[src/rtl/btn_pkg.sv]
// Shared types for the button event path: FSM states and the event codes
// that a downstream event encoder/FIFO stage will pack.
package btn_pkg;

   typedef enum logic [2:0] {
      IDLE      = 3'd0,
      PRESS1    = 3'd1,
      LONG_HELD = 3'd2,
      WAIT_GAP  = 3'd3,
      PRESS2    = 3'd4
   } btn_state_t;

   typedef logic [2:0] event_code_t;

   localparam event_code_t EV_NONE    = 3'd0;
   localparam event_code_t EV_PRESS   = 3'd1;
   localparam event_code_t EV_RELEASE = 3'd2;
   localparam event_code_t EV_SHORT   = 3'd3;
   localparam event_code_t EV_LONG    = 3'd4;
   localparam event_code_t EV_DOUBLE  = 3'd5;

   function automatic int max_int(input int a, input int b);
      return (a > b) ? a : b;
   endfunction

endpackage

[src/rtl/button_event_fsm_if.sv]
// Button level in, classified single-cycle events out.
interface button_event_fsm_if;
   logic clean_in;
   logic press_pulse;
   logic release_pulse;
   logic short_press;
   logic long_press;
   logic double_click;
   logic busy;

   modport master (
      output clean_in,
      input  press_pulse, release_pulse, short_press, long_press, double_click, busy
   );

   modport slave (
      input  clean_in,
      output press_pulse, release_pulse, short_press, long_press, double_click, busy
   );
endinterface

[src/rtl/btn_edge_det.sv]
// Rise/fall detector on an already-synchronous level. prev powers up high so a
// button held through reset is not seen as a fresh press.
module btn_edge_det (
   input  logic clk,
   input  logic rst_n,
   input  logic level,
   output logic rise,
   output logic fall
);
   logic prev_reg;

   always_ff @(posedge clk or negedge rst_n) begin
      if (!rst_n) prev_reg <= 1'b1;
      else        prev_reg <= level;
   end

   assign rise = level & ~prev_reg;
   assign fall = ~level & prev_reg;
endmodule

[src/rtl/button_event_fsm.sv]
// Classifies a clean button level into press/release/short/long/double-click
// pulses using one FSM and one shared saturating cycle counter.
module button_event_fsm
   import btn_pkg::*;
#(
   parameter int LONG_CYCLES = 16,
   parameter int GAP_CYCLES  = 8
) (
   input  logic               clk,
   input  logic               rst_n,
   button_event_fsm_if.slave  bus
);
   localparam int CNT_W = $clog2(max_int(LONG_CYCLES, GAP_CYCLES)) + 1;
   localparam logic [CNT_W-1:0] CNT_ONE  = CNT_W'(1);
   localparam logic [CNT_W-1:0] CNT_MAX  = {CNT_W{1'b1}};
   localparam logic [CNT_W-1:0] LONG_LIM = CNT_W'(LONG_CYCLES);
   localparam logic [CNT_W-1:0] GAP_LIM  = CNT_W'(GAP_CYCLES);

   if (LONG_CYCLES < 2) begin : g_bad_long
      $error("button_event_fsm: LONG_CYCLES must be >= 2");
   end
   if (GAP_CYCLES < 1) begin : g_bad_gap
      $error("button_event_fsm: GAP_CYCLES must be >= 1");
   end

   logic rise;
   logic fall;

   btn_edge_det u_edge (
      .clk   (clk),
      .rst_n (rst_n),
      .level (bus.clean_in),
      .rise  (rise),
      .fall  (fall)
   );

   btn_state_t       state_reg, state_next;
   logic [CNT_W-1:0] count_reg, count_next, count_inc;
   logic press_reg,   press_next;
   logic release_reg, release_next;
   logic short_reg,   short_next;
   logic long_reg,    long_next;
   logic double_reg,  double_next;
   logic busy_reg,    busy_next;

   assign count_inc = (count_reg == CNT_MAX) ? count_reg : count_reg + CNT_ONE;

   always_comb begin
      state_next   = state_reg;
      count_next   = count_inc;
      press_next   = rise;
      // A fall seen in IDLE can only be the release of a button held through reset.
      release_next = fall && (state_reg != IDLE);
      short_next   = 1'b0;
      long_next    = 1'b0;
      double_next  = 1'b0;

      case (state_reg)
         IDLE: begin
            count_next = '0;
            if (rise) begin
               state_next = PRESS1;
               count_next = CNT_ONE;
            end
         end
         PRESS1: begin
            if (fall) begin
               // The release sample is already the first low sample of the gap.
               if (CNT_ONE >= GAP_LIM) begin
                  short_next = 1'b1;
                  state_next = IDLE;
                  count_next = '0;
               end else begin
                  state_next = WAIT_GAP;
                  count_next = CNT_ONE;
               end
            end else if (count_inc >= LONG_LIM) begin
               long_next  = 1'b1;
               state_next = LONG_HELD;
               count_next = '0;
            end
         end
         LONG_HELD: begin
            if (fall) begin
               state_next = IDLE;
               count_next = '0;
            end
         end
         WAIT_GAP: begin
            if (rise) begin
               state_next = PRESS2;
               count_next = '0;
            end else if (count_inc >= GAP_LIM) begin
               short_next = 1'b1;
               state_next = IDLE;
               count_next = '0;
            end
         end
         PRESS2: begin
            if (fall) begin
               double_next = 1'b1;
               state_next  = IDLE;
               count_next  = '0;
            end
         end
         default: begin
            state_next = IDLE;
            count_next = '0;
         end
      endcase

      busy_next = (state_next != IDLE);
   end

   always_ff @(posedge clk or negedge rst_n) begin
      if (!rst_n) begin
         state_reg   <= IDLE;
         count_reg   <= '0;
         press_reg   <= 1'b0;
         release_reg <= 1'b0;
         short_reg   <= 1'b0;
         long_reg    <= 1'b0;
         double_reg  <= 1'b0;
         busy_reg    <= 1'b0;
      end else begin
         state_reg   <= state_next;
         count_reg   <= count_next;
         press_reg   <= press_next;
         release_reg <= release_next;
         short_reg   <= short_next;
         long_reg    <= long_next;
         double_reg  <= double_next;
         busy_reg    <= busy_next;
      end
   end

   assign bus.press_pulse   = press_reg;
   assign bus.release_pulse = release_reg;
   assign bus.short_press   = short_reg;
   assign bus.long_press    = long_reg;
   assign bus.double_click  = double_reg;
   assign bus.busy          = busy_reg;
endmodule

[src/flat_wrapper.sv]
// flat-port wrapper written by rule: the top's interface ports become plain ports
module button_event_fsm_flat import btn_pkg::*;
#(
   parameter int LONG_CYCLES = 16,
   parameter int GAP_CYCLES  = 8
)
  (clk, rst_n, bus_clean_in, bus_press_pulse, bus_release_pulse, bus_short_press, bus_long_press, bus_double_click, bus_busy);
  button_event_fsm_if bus_i ();
  input  logic clk;
  input  logic rst_n;
  input wire logic [$bits(bus_i.clean_in)-1:0] bus_clean_in;
  output wire logic [$bits(bus_i.press_pulse)-1:0] bus_press_pulse;
  output wire logic [$bits(bus_i.release_pulse)-1:0] bus_release_pulse;
  output wire logic [$bits(bus_i.short_press)-1:0] bus_short_press;
  output wire logic [$bits(bus_i.long_press)-1:0] bus_long_press;
  output wire logic [$bits(bus_i.double_click)-1:0] bus_double_click;
  output wire logic [$bits(bus_i.busy)-1:0] bus_busy;
  assign bus_i.clean_in = bus_clean_in;
  assign bus_press_pulse = bus_i.press_pulse;
  assign bus_release_pulse = bus_i.release_pulse;
  assign bus_short_press = bus_i.short_press;
  assign bus_long_press = bus_i.long_press;
  assign bus_double_click = bus_i.double_click;
  assign bus_busy = bus_i.busy;
  button_event_fsm #(.LONG_CYCLES(LONG_CYCLES), .GAP_CYCLES(GAP_CYCLES)) u_core (.clk(clk), .rst_n(rst_n), .bus(bus_i));
endmodule
[config.mk]
export PLATFORM = ihp-sg13g2
export DESIGN_NAME = button_event_fsm_flat
export DESIGN_NICKNAME = d
export VERILOG_FILES = /design/src/rtl/btn_pkg.sv /design/src/rtl/button_event_fsm_if.sv /design/src/rtl/btn_edge_det.sv /design/src/rtl/button_event_fsm.sv /design/src/flat_wrapper.sv
export SDC_FILE = /design/constraint.sdc
export NUM_CORES = 1
export LEC_CHECK = 0
export BUFFER_PORTS_ARGS = -buffer_cell sg13g2_buf_2
export CORE_AREA = 18 18 81 84
export CTS_CLUSTER_DIAMETER = 100
export DETAILED_ROUTE_END_ITERATION = 16
export DIE_AREA = 0 0 99 102
export PLACE_DENSITY = 0.51
export RECOVER_POWER = 50
export SYNTH_ARGS = -nofsm -noshare
export SYNTH_HDL_FRONTEND = slang
export SYNTH_SLANG_ARGS = --single-unit
[constraint.sdc]
create_clock -name clk -period 1.8 [get_ports clk]
set_clock_uncertainty 0.15 [all_clocks]
set_input_delay 0.36 -clock clk [delete_from_list [all_inputs] [get_ports clk]]
set_output_delay 0.36 -clock clk [all_outputs]
set_load 0.03 [all_outputs]
==> flow_summary.yaml <==
place:
  post-dp-hpwl_um: 1637
  pre_cts_ws_ps: 437.0
  place_inst: 95
  portBuffers: 8
  gp_congestion: 0.4535
timing:
  hold_ws_ps: 171.2
  fmax_mhz: 771.7
  drv_fanout: 0
  worst_slack_ps: 504.2
  grt_setup_unrepaired: "false"
  slew_headroom_pct: 91.79
  setup_tns_ps: 0
  slew_viol_final: 0
  setup_violations: 0
  finalCritPeriodShare_pct: 71.99
  tightest_slew_ps: 205.8
  hold_viol: 0
  fin_crit_ps: 1296
die:
  fp-row-count: 17
  die_width_um: 99
  die_area_mm2: 0.01010
  num_tap_cells: 0
  io_pins: 9
  die_height_um: 102
  start_util_pct: 35.43
  design.core.area_mm2: 0.004010
final_layout:
  stdcell_count: 101
  area_delta_synth_final_pct: 6.131
  multi_input_area_um2: 587.9
  regArea_um2: 734.8
  drive_above_1_share_pct: 12.87
  largest_reg_flops: 5
  fill_cells: 264
  nets: 105
  antenna_cells: 0
synth:
  yosys.area.top_type: "dfrbpq_1"
  yosys.area.top_type_share_pct: 51.73
  syn_avg_cell_area_um2: 16.71
  ys_seq_area_share_pct: 51.73
  synthFlopType: "dfrbpq_1"
  ys_warn_count: 1
  ys_seq_elements: 15
  syn-num-nets: 88
  syn_area_mm2: 0.001421
  synth_area_leaders: "dfrbpq_1 (52%), nor2_1 (6.6%), a21oi_1 (3.8%)"
  synth.most_common_cell: "dfrbpq_1"
  synthCells: 85
  synth_cell_types: 24
  synth_commonest_cells: "dfrbpq_1 (15), nor2_1 (13), a21oi_1 (6)"
critical_path:
  slowest_delay_ps: 260
  worst_r2r_endpoint: "u_core.count_reg[2]"
  cp-endpoint: "u_core.count_reg[2]"
  worst_ep_required_time_ps: 1690
  crit_type: "register to register"
  worstSetupEndpointType: "register"
  reg2regPathDepth: 5
  crit_arrival_ps: 1180
  r2r-start: "u_core.state_reg[2]"
  worst-path-buf-inv: 1
  cp_top_family: "compound AO/OA/AOI/OAI gates"
  start_kind: "register"
  r2r_slack_ps: 500
  cp_cell_sequence: "buf_1, nor2_2, a21oi_1, nand3_1, a221oi_1"
  crit_start: "u_core.state_reg[2]"
  crit_fanout: 7
  slowest_stage: "dfrbpq_1"
  cp.depth: 5
clocking:
  clockBufferDepth: 2
  cts_root_buffer: "buf_2"
  htree_levels: 2
  cts_num_sinks: 15
  path_clk_slew_ps: 50
  cts_tree: "built"
  cts.repair.resized: 0
  clk_latency_ps: 190
  hold_buffers: 0
  cts_setup_buffers: 0
  numCtsBuffers: 5
drt:
  drc: 0
  drtPass1Iterations: 4
  ant_nets: 0
  routed_wl_um: 2301
  avgViaCountPerCell: 6.446
  avgRoutedWirePerCell_um: 22.78
  vias: 651
  drt_iter0_drc: 53
global_route:
  grt_max_degree: 9
  gr-total-overflow: 0
  grt_use_total_pct: 3.776
  antenna_found_initial: 0
  grt_pass1_wl_um: 3952
  grt_pass1_vias: 649
hold_path:
  hold_class: "register to register"
pwr:
  power.total_mw: 0.9427
  ir_drop_uv: 3217
  p_leak_nw: 160.4
  p_per_area_mw_per_mm2: 625.2
job:
  cap_violations: 0
outcome:
  outcome: "finished, final reports clean"
-- worst min-delay path, stage by stage, from the launching register on --
cell,delay [ps]
dfrbpq_1,200
a21oi_1,50
a221oi_1,40
-- cell families after synthesis --
| family | count (synthesis) | share of synthesized area, % |
|---|---|---|
| and+or+nand+nor | 41 | 25.29 |
| AOI/OAI and AO/OA | 19 | 14.04 |
| DFF | 15 | 51.73 |
| buffers and inverters | 8 | 6.897 |
| xor gates and xnor gates | 2 | 2.044 |
-- final cells by class --
| type | instances | area share, % |
|---|---|---|
| Clock buffer | 5 | 3.008 |
| Clock inverter | 1 | 0.3610 |
| Inverter | 5 | 1.925 |
| Multi-Input combinational cell | 62 | 38.99 |
| Sequential cell | 15 | 48.74 |
| Timing Repair Buffer | 13 | 6.980 |
-- metrics by stage --
stage,util (%),area [um2]
6_report,37.60,1508
4_1_cts,37.69,1511
3_3_place_gp,36.43,1461
3_5_place_dp,36.43,1461
2_1_floorplan,-,1421
5_1_grt,37.60,1508
-- placed cells by master, fill, tap and decap left out, types with 2 or more instances in the layout --
cell       n
buf_2     11
inv_1      5
and3_1     2
nand3_1    4
xnor2_1    2
and2_1     4
nor3_1     4
a221oi_1   3
a22oi_1    4
o21ai_1    5
nand2b_1   3
or2_1      4
a21oi_1    6
nand2_1    3
buf_1      7
nor2_1    13
dfrbpq_1  15
-- power breakdown --
group / switching, mW / internal (mW)
clock network: 0.0780 / 0.0565
registers: 0.0466 / 0.541
logic: 0.127 / 0.0935
total: 0.252 / 0.691
-- layer usage --
layer	routed length (um)	track usage, %	vias up
Metal3	985	5.351	8
Metal2	1279	10.25	303
Metal4	36	0	0
Metal5	0	0	-
Metal1	-	-	340
-- worst min-delay path by stage --
| stage | startpoint | endpoint | slack, ps | cells after the start |
|---|---|---|---|---|
| 6_report | u_core.count_reg[2] | u_core.count_reg[2] | 170 | 2 |
| 5_1_grt | u_core.count_reg[2] | u_core.count_reg[2] | 190 | 2 |
| 4_1_cts | u_core.count_reg[2] | u_core.count_reg[2] | 170 | 2 |
| 3_5_place_dp | u_core.count_reg[2] | u_core.count_reg[2] | 160 | 2 |
| 3_3_place_gp | u_core.count_reg[2] | u_core.count_reg[2] | 150 | 2 |
| 2_1_floorplan | u_core.count_reg[2] | u_core.count_reg[2] | 120 | 2 |
No activity file was read; power rests on OpenSTA's default activity.
